### config.mk
export PLATFORM = ihp-sg13g2
export DESIGN_NAME = djs130_tto_vwriter
export DESIGN_NICKNAME = d
export VERILOG_FILES = /design/src/rtl/djs130_tto_pkg.sv /design/src/rtl/djs130_tto_cursor.sv /design/src/rtl/djs130_tto_vwriter.sv
export SDC_FILE = /design/constraint.sdc
export NUM_CORES = 1
export LEC_CHECK = 0
export ABC_AREA = 1
export BUFFER_PORTS_ARGS = -buffer_cell sg13g2_buf_2
export CAP_MARGIN = 0
export CORE_ASPECT_RATIO = 1.4
export CORE_MARGIN = 35
export CORE_UTILIZATION = 45
export CTS_BUF_LIST = sg13g2_buf_4 sg13g2_buf_8 sg13g2_buf_16
export DETAILED_ROUTE_END_ITERATION = 16
export HOLD_SLACK_MARGIN = 0.03
export PLACE_DENSITY = 0.67
export REMOVE_ABC_BUFFERS = 1
export SKIP_CTS_REPAIR_TIMING = 1
export SLEW_MARGIN = 20
export SYNTH_ARGS = -nofsm -noshare
export SYNTH_HDL_FRONTEND = slang
export SYNTH_HIERARCHICAL = 1
export SYNTH_SLANG_ARGS = --single-unit
### constraint.sdc
create_clock -name clk_24m -period 3.9 [get_ports clk_24m]
set_input_delay 0.195 -clock clk_24m [delete_from_list [all_inputs] [get_ports clk_24m]]
set_output_delay 0.195 -clock clk_24m [all_outputs]
set_load 0.1 [all_outputs]
### src/rtl/djs130_tto_pkg.sv
// Shared types and constants for the DJS130 TTO VRAM character writer.
package djs130_tto_pkg;

   typedef enum logic [2:0] {
      ST_IDLE,
      ST_DECODE,
      ST_WRITE,
      ST_CLEAR_LINE,
      ST_CLEAR_SCR,
      ST_FINISH
   } tto_state_e;

   localparam logic [6:0] CH_BS = 7'h08;
   localparam logic [6:0] CH_LF = 7'h0A;
   localparam logic [6:0] CH_FF = 7'h0C;
   localparam logic [6:0] CH_CR = 7'h0D;
   localparam logic [6:0] CH_SP = 7'h20;

   localparam logic [6:0] PRINT_LO = 7'h20;
   localparam logic [6:0] PRINT_HI = 7'h7E;

   // True for characters that produce a glyph write.
   function automatic logic is_print(input logic [6:0] ch);
      return (ch >= PRINT_LO) && (ch <= PRINT_HI);
   endfunction

endpackage

### src/rtl/djs130_tto_cursor.sv
// Cursor (col,row) and scroll offset counters for the TTO writer.
// scroll_o is a one-cycle pulse the cycle after an LF on the bottom row,
// telling the FSM that the new bottom row must be blanked.
module djs130_tto_cursor
   import djs130_tto_pkg::*;
#(
   parameter int COL_BITS = 7,
   parameter int ROW_BITS = 5,
   parameter int COLS     = 80,
   parameter int ROWS     = 25
) (
   input  logic                clk_24m,
   input  logic                rst_n,
   input  logic                col_inc_i,
   input  logic                col_zero_i,
   input  logic                col_dec_i,
   input  logic                lf_i,
   input  logic                home_i,
   input  logic                yoff_zero_i,
   output logic [COL_BITS-1:0] col_o,
   output logic [ROW_BITS-1:0] row_o,
   output logic [ROW_BITS-1:0] yoffset_o,
   output logic                at_last_col_o,
   output logic                at_last_row_o,
   output logic                scroll_o
);

   logic [COL_BITS-1:0] col_q, col_d;
   logic [ROW_BITS-1:0] row_q, row_d;
   logic [ROW_BITS-1:0] yoff_q, yoff_d;
   logic                scroll_q, scroll_d;

   // Compare in 32 bits so COLS/ROWS equal to the full ring size stay exact.
   assign at_last_col_o = (32'(col_q) == 32'(COLS - 1));
   assign at_last_row_o = (32'(row_q) == 32'(ROWS - 1));

   // Next cursor/offset: column ops are exclusive, LF may scroll, home wins.
   always_comb begin
      col_d    = col_q;
      row_d    = row_q;
      yoff_d   = yoff_q;
      scroll_d = 1'b0;
      if (col_zero_i)
         col_d = '0;
      else if (col_inc_i && !at_last_col_o)
         col_d = col_q + COL_BITS'(1);
      else if (col_dec_i && (col_q != '0))
         col_d = col_q - COL_BITS'(1);
      if (lf_i) begin
         if (at_last_row_o) begin
            yoff_d   = yoff_q + ROW_BITS'(1);
            scroll_d = 1'b1;
         end else begin
            row_d = row_q + ROW_BITS'(1);
         end
      end
      if (yoff_zero_i)
         yoff_d = '0;
      if (home_i) begin
         col_d = '0;
         row_d = '0;
      end
   end

   // Counter registers.
   always_ff @(posedge clk_24m or negedge rst_n) begin
      if (!rst_n) begin
         col_q    <= '0;
         row_q    <= '0;
         yoff_q   <= '0;
         scroll_q <= 1'b0;
      end else begin
         col_q    <= col_d;
         row_q    <= row_d;
         yoff_q   <= yoff_d;
         scroll_q <= scroll_d;
      end
   end

   assign col_o     = col_q;
   assign row_o     = row_q;
   assign yoffset_o = yoff_q;
   assign scroll_o  = scroll_q;

endmodule

### src/rtl/djs130_tto_vwriter.sv
// DJS130 teletype-output writer: device flags, control-code FSM and a
// registered VRAM write port producing {attr,char} words.
module djs130_tto_vwriter
   import djs130_tto_pkg::*;
#(
   parameter int         COL_BITS     = 7,
   parameter int         ROW_BITS     = 5,
   parameter int         COLS         = 80,
   parameter int         ROWS         = 25,
   parameter bit         AUTO_WRAP    = 1'b1,
   parameter logic [7:0] ATTR_DEFAULT = 8'h07
) (
   input  logic                         clk_24m,
   input  logic                         rst_n,
   input  logic                         i_dev_doa,
   input  logic                         i_dev_start,
   input  logic                         i_dev_clear,
   input  logic                         i_dev_mask,
   input  logic [15:0]                  i_dev_SR,
   output logic [1:0]                   o_dev_ZT,
   output logic                         o_dev_ZDQQ,
   output logic                         o_vram_we,
   output logic [COL_BITS+ROW_BITS-1:0] o_vram_addr,
   output logic [15:0]                  o_vram_wdata,
   output logic [ROW_BITS-1:0]          o_vram_yoffset,
   output logic [COL_BITS-1:0]          o_cur_col,
   output logic [ROW_BITS-1:0]          o_cur_row
);

   localparam logic [15:0]         BLANK    = {ATTR_DEFAULT, 1'b0, CH_SP};
   localparam logic [ROW_BITS-1:0] LAST_ROW = ROW_BITS'(ROWS - 1);

   tto_state_e state_q, state_d;
   logic       busy_q, busy_d, done_q, done_d;
   logic [6:0] pend_q, pend_d;   // most recent DOA character
   logic [6:0] cap_q, cap_d;     // character owned by the running operation
   logic       we_q, we_d;
   logic [COL_BITS+ROW_BITS-1:0] addr_q, addr_d;
   logic [15:0]                  wdata_q, wdata_d;
   logic [COL_BITS-1:0]          ccol_q, ccol_d;   // clear-sweep column
   logic [ROW_BITS-1:0]          crow_q, crow_d;   // clear-sweep row

   logic                col_inc, col_zero, col_dec, lf, home, yoff_zero;
   logic [COL_BITS-1:0] cur_col;
   logic [ROW_BITS-1:0] cur_row, yoff;
   logic                at_last_col, at_last_row, scroll;
   logic                ccol_last, crow_last;
   logic                unused_sr;

   assign unused_sr = ^i_dev_SR[15:7];
   assign ccol_last = (32'(ccol_q) == 32'(COLS - 1));
   assign crow_last = (32'(crow_q) == 32'(ROWS - 1));

   djs130_tto_cursor #(
      .COL_BITS(COL_BITS), .ROW_BITS(ROW_BITS), .COLS(COLS), .ROWS(ROWS)
   ) u_cursor (
      .clk_24m      (clk_24m),
      .rst_n        (rst_n),
      .col_inc_i    (col_inc),
      .col_zero_i   (col_zero),
      .col_dec_i    (col_dec),
      .lf_i         (lf),
      .home_i       (home),
      .yoff_zero_i  (yoff_zero),
      .col_o        (cur_col),
      .row_o        (cur_row),
      .yoffset_o    (yoff),
      .at_last_col_o(at_last_col),
      .at_last_row_o(at_last_row),
      .scroll_o     (scroll)
   );

   // FSM next state, device flags, cursor commands and VRAM write word.
   // A scroll is seen in FINISH (one cycle after the LF) and detours
   // through CLEAR_LINE before the operation completes.
   always_comb begin
      state_d   = state_q;
      busy_d    = busy_q;
      done_d    = done_q;
      pend_d    = i_dev_doa ? i_dev_SR[6:0] : pend_q;
      cap_d     = cap_q;
      we_d      = 1'b0;
      addr_d    = addr_q;
      wdata_d   = wdata_q;
      ccol_d    = ccol_q;
      crow_d    = crow_q;
      col_inc   = 1'b0;
      col_zero  = 1'b0;
      col_dec   = 1'b0;
      lf        = 1'b0;
      home      = 1'b0;
      yoff_zero = 1'b0;
      case (state_q)
         ST_IDLE: begin
            if (i_dev_start) begin
               busy_d  = 1'b1;
               done_d  = 1'b0;
               cap_d   = i_dev_doa ? i_dev_SR[6:0] : pend_q;
               state_d = ST_DECODE;
            end
         end
         ST_DECODE: begin
            state_d = ST_FINISH;
            if (is_print(cap_q)) begin
               state_d = ST_WRITE;
            end else begin
               case (cap_q)
                  CH_CR: col_zero = 1'b1;
                  CH_LF: lf       = 1'b1;
                  CH_BS: col_dec  = 1'b1;
                  CH_FF: begin
                     yoff_zero = 1'b1;
                     ccol_d    = '0;
                     crow_d    = '0;
                     state_d   = ST_CLEAR_SCR;
                  end
                  default: ;
               endcase
            end
         end
         ST_WRITE: begin
            we_d    = 1'b1;
            addr_d  = {cur_col, cur_row};
            wdata_d = {ATTR_DEFAULT, 1'b0, cap_q};
            state_d = ST_FINISH;
            if (!at_last_col) begin
               col_inc = 1'b1;
            end else if (AUTO_WRAP) begin
               col_zero = 1'b1;
               lf       = 1'b1;
            end
         end
         ST_CLEAR_LINE: begin
            we_d    = 1'b1;
            addr_d  = {ccol_q, LAST_ROW};
            wdata_d = BLANK;
            if (ccol_last)
               state_d = ST_FINISH;
            else
               ccol_d = ccol_q + COL_BITS'(1);
         end
         ST_CLEAR_SCR: begin
            we_d    = 1'b1;
            addr_d  = {ccol_q, crow_q};
            wdata_d = BLANK;
            if (ccol_last) begin
               ccol_d = '0;
               if (crow_last) begin
                  home    = 1'b1;
                  state_d = ST_FINISH;
               end else begin
                  crow_d = crow_q + ROW_BITS'(1);
               end
            end else begin
               ccol_d = ccol_q + COL_BITS'(1);
            end
         end
         ST_FINISH: begin
            if (scroll) begin
               ccol_d  = '0;
               state_d = ST_CLEAR_LINE;
            end else begin
               busy_d  = 1'b0;
               done_d  = 1'b1;
               state_d = ST_IDLE;
            end
         end
         default: state_d = ST_IDLE;
      endcase
      // Clear aborts everything; cursor and offset keep their values.
      if (i_dev_clear) begin
         state_d   = ST_IDLE;
         busy_d    = 1'b0;
         done_d    = 1'b0;
         we_d      = 1'b0;
         col_inc   = 1'b0;
         col_zero  = 1'b0;
         col_dec   = 1'b0;
         lf        = 1'b0;
         home      = 1'b0;
         yoff_zero = 1'b0;
      end
   end

   // State, flag and VRAM port registers.
   always_ff @(posedge clk_24m or negedge rst_n) begin
      if (!rst_n) begin
         state_q <= ST_IDLE;
         busy_q  <= 1'b0;
         done_q  <= 1'b0;
         pend_q  <= '0;
         cap_q   <= '0;
         we_q    <= 1'b0;
         addr_q  <= '0;
         wdata_q <= '0;
         ccol_q  <= '0;
         crow_q  <= '0;
      end else begin
         state_q <= state_d;
         busy_q  <= busy_d;
         done_q  <= done_d;
         pend_q  <= pend_d;
         cap_q   <= cap_d;
         we_q    <= we_d;
         addr_q  <= addr_d;
         wdata_q <= wdata_d;
         ccol_q  <= ccol_d;
         crow_q  <= crow_d;
      end
   end

   assign o_dev_ZT       = {done_q, busy_q};
   assign o_dev_ZDQQ     = done_q & ~i_dev_mask;
   assign o_vram_we      = we_q;
   assign o_vram_addr    = addr_q;
   assign o_vram_wdata   = wdata_q;
   assign o_vram_yoffset = yoff;
   assign o_cur_col      = cur_col;
   assign o_cur_row      = cur_row;

endmodule

==> summary.md, run 1 <==
| Metric | Value |
|---|---|
| Worst Clk Skew | 11.5 ps |
| Total net switching power | between 1000 and 1500 uW |
| Clk pwr share | 0.253 |
| Worst-Margin Slew | 496 ps |
| Via density | between 5 and 6 |
| Die area | approximately 38000 um^2 |
| Final cell count without fillers | 554 |
| Final Hold Fails | 0 |
| Commonest non-fill, non-tap cell in the layout | nand2_1 |
| R2r setup slk | ~1900 ps |
| Crit path top cell by count | nand2_2 |
| Starting Density | 0.470 |
| Max-cap violations | 0 |
| Clock Pin Slew Worst Setup and Hold Paths | ~30 ps |
| Number of DRC markers in iteration 0 | approximately 160 |
| Run status | finished, violations left |
| Hold EP | o_vram_we |
| Hold Crit Depth | 2 |
| Comb pwr share | 0.343 |
| Buffers & Inverters on Critical Path | 2 |
| Vias | around 3200 |
| Commonest cells after routing, fill and taps aside | nand2_1 (93), dfrbpq_1 (70), inv_1 (65) |
| Cts bufs inserted | 17 |
| Switching portion of total power | 0.365 |
| Failing checks | max-fanout violations |
| Cell Area, Synth | 6840 um^2 |
| Total power | roughly 3400 uW |
| Hold Startpoint | i_dev_clear |
| Slew HR | 0.802 |
| # port buffers | 55 |
| Sequential share of the synthesized area | 0.501 |
| Post-route minimum period | 2030 ps |
| Post-place setup slack | about 1900 ps |
| Critical path class | reg2reg |
| RSZ-0062 raised after global routing | no |
| Max stage delay cell, worst path | nor4_1 |
| Antenna Violating Nets Remaining | 0 |
| Delay-heaviest family, CP | simple AND/OR/NAND/NOR gates |
| I/O Pins | slightly above 70 |
| RR Endpoint | u_cursor/col_o[6] |
| N_taps | 0 |
| Warnings, synthesis | 4 |
| Worst-path cell chain | nor3_2, nand2_2, inv_1, nor4_1, nand2_2, buf_1, nand2_2, nand2_1, nor2_2, nand2_2, nand2_2, nand3_1, nand2_2, nand2_2, nand2_2, nor2b_2 |
| Post-Syn Instances | about 460 |
| Critical Path Source Type | flop |
| Worst skew pair latency | about 300 ps |
| Achievable Freq | between 0.4 and 0.5 GHz |
| Die X-Extent | 174 um |
| Internal power | approximately 2200 uW |
| Vias in the first global route | between 3000 and 4000 |
| Grt total ovfl | 0 |
| Largest net degree at the start of global routing | 17 |
| CTS tree | done |
| #FFs+latches synth | 70 |
| Worst path max stage delay | 420 ps |
| Clk sinks | 70 |
| FF-to-FF path depth | 16 |
| WL/cell | roughly 24 um |
| Max-fanout violation count | 1 |
| Crit path arrival time | roughly 2200 ps |
| All-Layer GR Usage | 0.0500 |
| GPL Wtd Cong | 0.538 |
| Final instance area | 8170 um^2 |
| First-pass GRT wire length | around 21000 um |
| Post-route setup slack | roughly 1900 ps |
| Share of cells above drive strength 1 | 0.209 |
| Fillers | slightly above 800 |
| Syn avg cell area | ~15 um^2 |
| Synth unique cells | 33 |
| Area post-placement | between 7000 and 8000 um^2 |
| R2R Path Start | u_cursor/col_o[4] |
| Crit path capture type | flop |
| # setup viols final | 0 |
| Nets | around 570 |
| Worst VDD drop | between 0.006 and 0.007 V |
| DRT Wirelength | approximately 14000 um |
| CP required | between 4000 and 5000 ps |
| Pwr dens | roughly 420 nW/um^2 |
| Pleak | between 0.4 and 0.5 uW |
| Chip height | between 200 and 250 um |
| Initial antenna violation count | 0 |
| Fin crit share | 0.521 |
| DRC errors left | 0 |
| Row count | 37 |
| H-tree Lvls | 4 |
| Worst-path fanout max | 8 |
| Hold Crit Class | in2reg |
| Core area | between 10000 and 15000 um^2 |
| Placed cells | roughly 530 |
| Sequential power share | 0.404 |
| Final HPWL from detailed placement | around 11000 um |
| Post-route setup TNS | 0 ps |
| Slew Limit Fails | 0 |
| N_diodes | 0 |
| Clock Tree Buf Depth | 2 |
| Area growth syn-to-layout | 19.4% |
| Clk Tree Root Cell | buf_8 |
| DRT Pass-1 Iters | 4 |
-- power by group through the flow --
stage               logic, uW  clock network (uW)  registers, uW
global route             1270                 908           1400
finish                   1170                 867           1380
global placement         1170                   0           1380
CTS                      1190                 880           1380
detailed placement       1180                   0           1390
floorplan                 480                   0           1800
-- sequential cells by signal (all words and copies together) (netlist names) --
signal / flops
cap_q: 7
crow_q: 5
u_cursor/yoffset_o: 5
u_cursor/col_o: 7
o_vram_we: 1
o_vram_wdata: 8
u_cursor/scroll_o: 1
state_q: 3
busy_q: 1
pend_q: 7
u_cursor/row_o: 5
done_q: 1
o_vram_addr: 12
ccol_q: 7
-- how the worst max path moves through the flow --
stage	cells past startpoint	from	slack (ps)	endpoint
after floorplan	15	u_cursor/col_o[5]	1880	u_cursor/col_o[6]
after CTS	17	u_cursor/col_o[3]	1850	u_cursor/col_o[6]
after global routing	16	u_cursor/col_o[4]	1660	u_cursor/col_o[6]
final	16	u_cursor/col_o[4]	1870	u_cursor/col_o[6]
after global placement	16	u_cursor/col_o[5]	1910	u_cursor/col_o[6]
after detailed placement	16	u_cursor/col_o[4]	1860	u_cursor/col_o[6]
-- metrics by stage --
stage | hold slack [ps] | utilization
after global routing | 67.3 | 0.561
after detailed placement | 290 | 0.506
after floorplan | 259 | -
after global placement | 272 | 0.506
final | 89.7 | 0.561
after CTS | 78.5 | 0.561
-- cell families after synthesis --
family | share of synthesized area
AOI/OAI and AO/OA | 0.0936
xor gates and xnor gates | 0.0170
buffers and inverters | 0.0748
DFF | 0.501
muxes | 0.0265
other | 0.00106
and+or+nand+nor | 0.286
-- per-layer routing --
metal	global-route usage	vias up	routed length [um]
Metal1	-	1703	-
Metal4	0	0	255
Metal2	0.124	1459	7160
Metal3	0.0806	48	6110
Metal5	0	-	0
-- synth_stat cells, drive strengths merged --
master,count,area share
o21ai,33,0.044
nand2b,8,0.012
a22oi,10,0.016
and3,1,0.0019
nor3,15,0.024
nor2,51,0.058
and2,2,0.0027
nand4,6,0.0095
a21o,1,0.0019
nor2b,9,0.013
tielo,1,0.0011
a21oi,23,0.032
inv,61,0.052
nand3b,1,0.0019
nand3,21,0.028
dfrbpq,70,0.50
nand2,114,0.13
or2,1,0.0013
mux2,10,0.027
nor4,1,0.0016
xnor2,8,0.017
buf,16,0.023
-- worst register-to-register path, stage delays in order, from the launching register on --
cell and delay (ps):
dfrbpq_1 280, nor3_2 80, nand2_2 60, inv_1 50
nor4_1 420, nand2_2 160, buf_1 180, nand2_2 70
nand2_1 100, nor2_2 90, nand2_2 60, nand2_2 50
nand3_1 90, nand2_2 60, nand2_2 50, nand2_2 30
nor2b_2 90
-- cell type report --
| cell class | instances | area [um^2] | area share |
|---|---|---|---|
| tie cells | 6 | 43.5 | 0.00533 |
| multi-input cells | 315 | 2890 | 0.354 |
| clock buffers | 17 | 749 | 0.0917 |
| repair buffers | 75 | 644 | 0.0789 |
| inverters | 61 | 354 | 0.0433 |
| flip-flops and latches | 70 | 3430 | 0.420 |
| clock inverters | 10 | 54.4 | 0.00666 |
No activity file was read; power rests on OpenSTA's default activity.
==> inputs of run 2 (changes only) <==
Clock period 3.9 ns to 2.1 ns, I/O delays scaled along.
==> summary.md, run 2 (synthesis results as in run 1) <==
| Metric | Value |
|---|---|
| Run status | finished, violations left |
| Failing checks | max-fanout violations |
| R2r setup slk | around 210 ps |
| CTS tree | done |
| Cts bufs inserted | 17 |
| Vias in the first global route | approximately 3200 |
| Clk Tree Root Cell | buf_8 |
| Worst-path fanout max | 6 |
| N_taps | 0 |
| Metal3 global-route usage | 0.0811 |
| Critical path class | reg2reg |
| Core area | ~15000 um^2 |
| Grt total ovfl | 0 |
| Commonest non-fill, non-tap cell in the layout | nand2_1 |
| First-pass GRT wire length | around 21000 um |
| Delay-heaviest family, CP | simple AND/OR/NAND/NOR gates |
| Via density | roughly 5.7 |
| Slew Limit Fails | 0 |
| Crit path arrival time | 2050 ps |
| Max-cap violations | 0 |
| Clock Tree Buf Depth | 2 |
| DR WL Metal4 | between 200 and 300 um |
| Critical Path Source Type | flop |
| Max stage delay cell, worst path | dfrbpq_1 |
| Pwr dens | between 700 and 800 nW/um^2 |
| Worst path max stage delay | 250 ps |
| Global route hottest layer | Metal2 |
| Max-fanout violation count | 1 |
| DRT Pass-1 Iters | 4 |
| Worst-Margin Slew | around 310 ps |
| Share of cells above drive strength 1 | 0.205 |
| Post-route minimum period | between 1500 and 2000 ps |
| DRC errors left | 0 |
| Worst skew pair latency | ~300 ps |
| Fillers | approximately 800 |
| H-tree Lvls | 4 |
| Hold slack | ~49 ps |
| Total power | approximately 6400 uW |
| Metal4 Use GR | 0 |
| Pleak | about 0.44 uW |
| Wl on Metal2 | between 7000 and 8000 um |
| Clock Pin Slew Worst Setup and Hold Paths | 30 ps |
| Crit path capture type | flop |
| Antenna Violating Nets Remaining | 0 |
| WL/cell | between 20 and 25 um |
| Final HPWL from detailed placement | roughly 11000 um |
| Chip height | approximately 220 um |
| Die X-Extent | between 150 and 200 um |
| R2R Path Start | state_q[0] |
| Worst Clk Skew | between 4 and 5 ps |
| Starting Density | 0.470 |
| Metal2 Track Usage GR | 0.128 |
| Nets | 585 |
| Initial antenna violation count | 0 |
| Row count | 37 |
| # setup viols final | 0 |
| GPL Wtd Cong | 0.536 |
| RR Endpoint | u_cursor/row_o[4] |
| Hold Crit Class | in2async |
| FF-to-FF path depth | 15 |
| Worst VDD drop | around 0.0069 V |
| Number of flip-flops in the largest register | 12 |
| I/O Pins | around 70 |
| Slew HR | 0.877 |
| Largest net degree at the start of global routing | 17 |
| Area growth syn-to-layout | 22.3% |
| Buffers & Inverters on Critical Path | 3 |
| DRT Wirelength | about 14000 um |
| Die area | between 30000 and 40000 um^2 |
| Number of DRC markers in iteration 0 | 184 |
| Fin crit share | 0.898 |
| Clk sinks | 70 |
| Vias | 3251 |
| Final Hold Fails | 0 |
| All-Layer GR Usage | 0.0509 |
| CP required | roughly 2300 ps |
| # port buffers | 55 |
| Worst-path cell chain | nand2_2, nor2_2, inv_1, nor2_2, nand4_1, o21ai_1, inv_1, nor2_1, and2_1, nand2_1, nor2_1, nand2_1, inv_1, nor2_1, nor3_1 |
| Commonest cells after routing, fill and taps aside | nand2_1 (93), dfrbpq_1 (70), inv_1 (65) |
| N_diodes | 0 |
| Achievable Freq | 0.530 GHz |
| Routed wl Metal3 | ~6300 um |
[run 2: changes by cell type in the layout (fill, tap and decap cells not counted)]
| cell | previous run | this run |
|---|---|---|
| buf_1 | 20 | 28 |
| dlygate4sd3_1 | 0 | 8 |
| buf_2 | 55 | 56 |
[run 2: through the flow]
stage                     setup WS, ps  instances   util  TNS (ps)  instance area (um^2)
after floorplan                   79.6        452      -         0                  6720
after global placement             354        535  0.510         0                  7420
after detailed placement           271        535  0.510         0                  7420
after CTS                          247        562  0.565         0                  8230
after global routing             -21.6        571  0.574     -21.6                  8370
final                              214        571  0.574         0                  8370
[run 2: how the worst max path moves through the flow]
stage                      startpoint                end  slack [ps]  depth (start not counted)
finish                     state_q[0]  u_cursor/row_o[4]         210                         15
floorplan           u_cursor/col_o[5]  u_cursor/col_o[6]          80                         15
detailed placement         state_q[1]  u_cursor/row_o[4]         270                         16
CTS                        state_q[1]  u_cursor/row_o[4]         250                         16
global placement           state_q[0]  u_cursor/row_o[4]         350                         15
global route               state_q[1]  u_cursor/row_o[4]         -20                         16
[run 2: area by class of cell]
type | count | area, um^2 | share of cell area
inverter | 61 | 354 | 0.0423
clock buffer | 17 | 749 | 0.0896
clock inverter | 10 | 54.4 | 0.00651
sequential | 70 | 3430 | 0.410
tie | 6 | 43.5 | 0.00520
multi-input combinational | 315 | 2890 | 0.346
timing repair buffer | 92 | 842 | 0.101
[run 2: routing by layer]
| metal | part of all wire | vias up |
|---|---|---|
| Metal3 | 0.45 | 55 |
| Metal5 | 0 | - |
| Metal1 | - | 1741 |
| Metal4 | 0.018 | 0 |
| Metal2 | 0.53 | 1455 |
[run 2: power by group]
group | internal [uW] | switching (uW) | total (uW)
clock | 1150 | 468 | 1620
sequential | 2340 | 195 | 2530
combinational | 569 | 1680 | 2240
[run 2: worst register-to-register path, delay by kind of cell, from the launching register on]
kind	cells	stage delay [ps]
AOI/OAI and AO/OA	1	160
DFF	1	250
buffers and inverters	3	210
and+or+nand+nor	11	1140
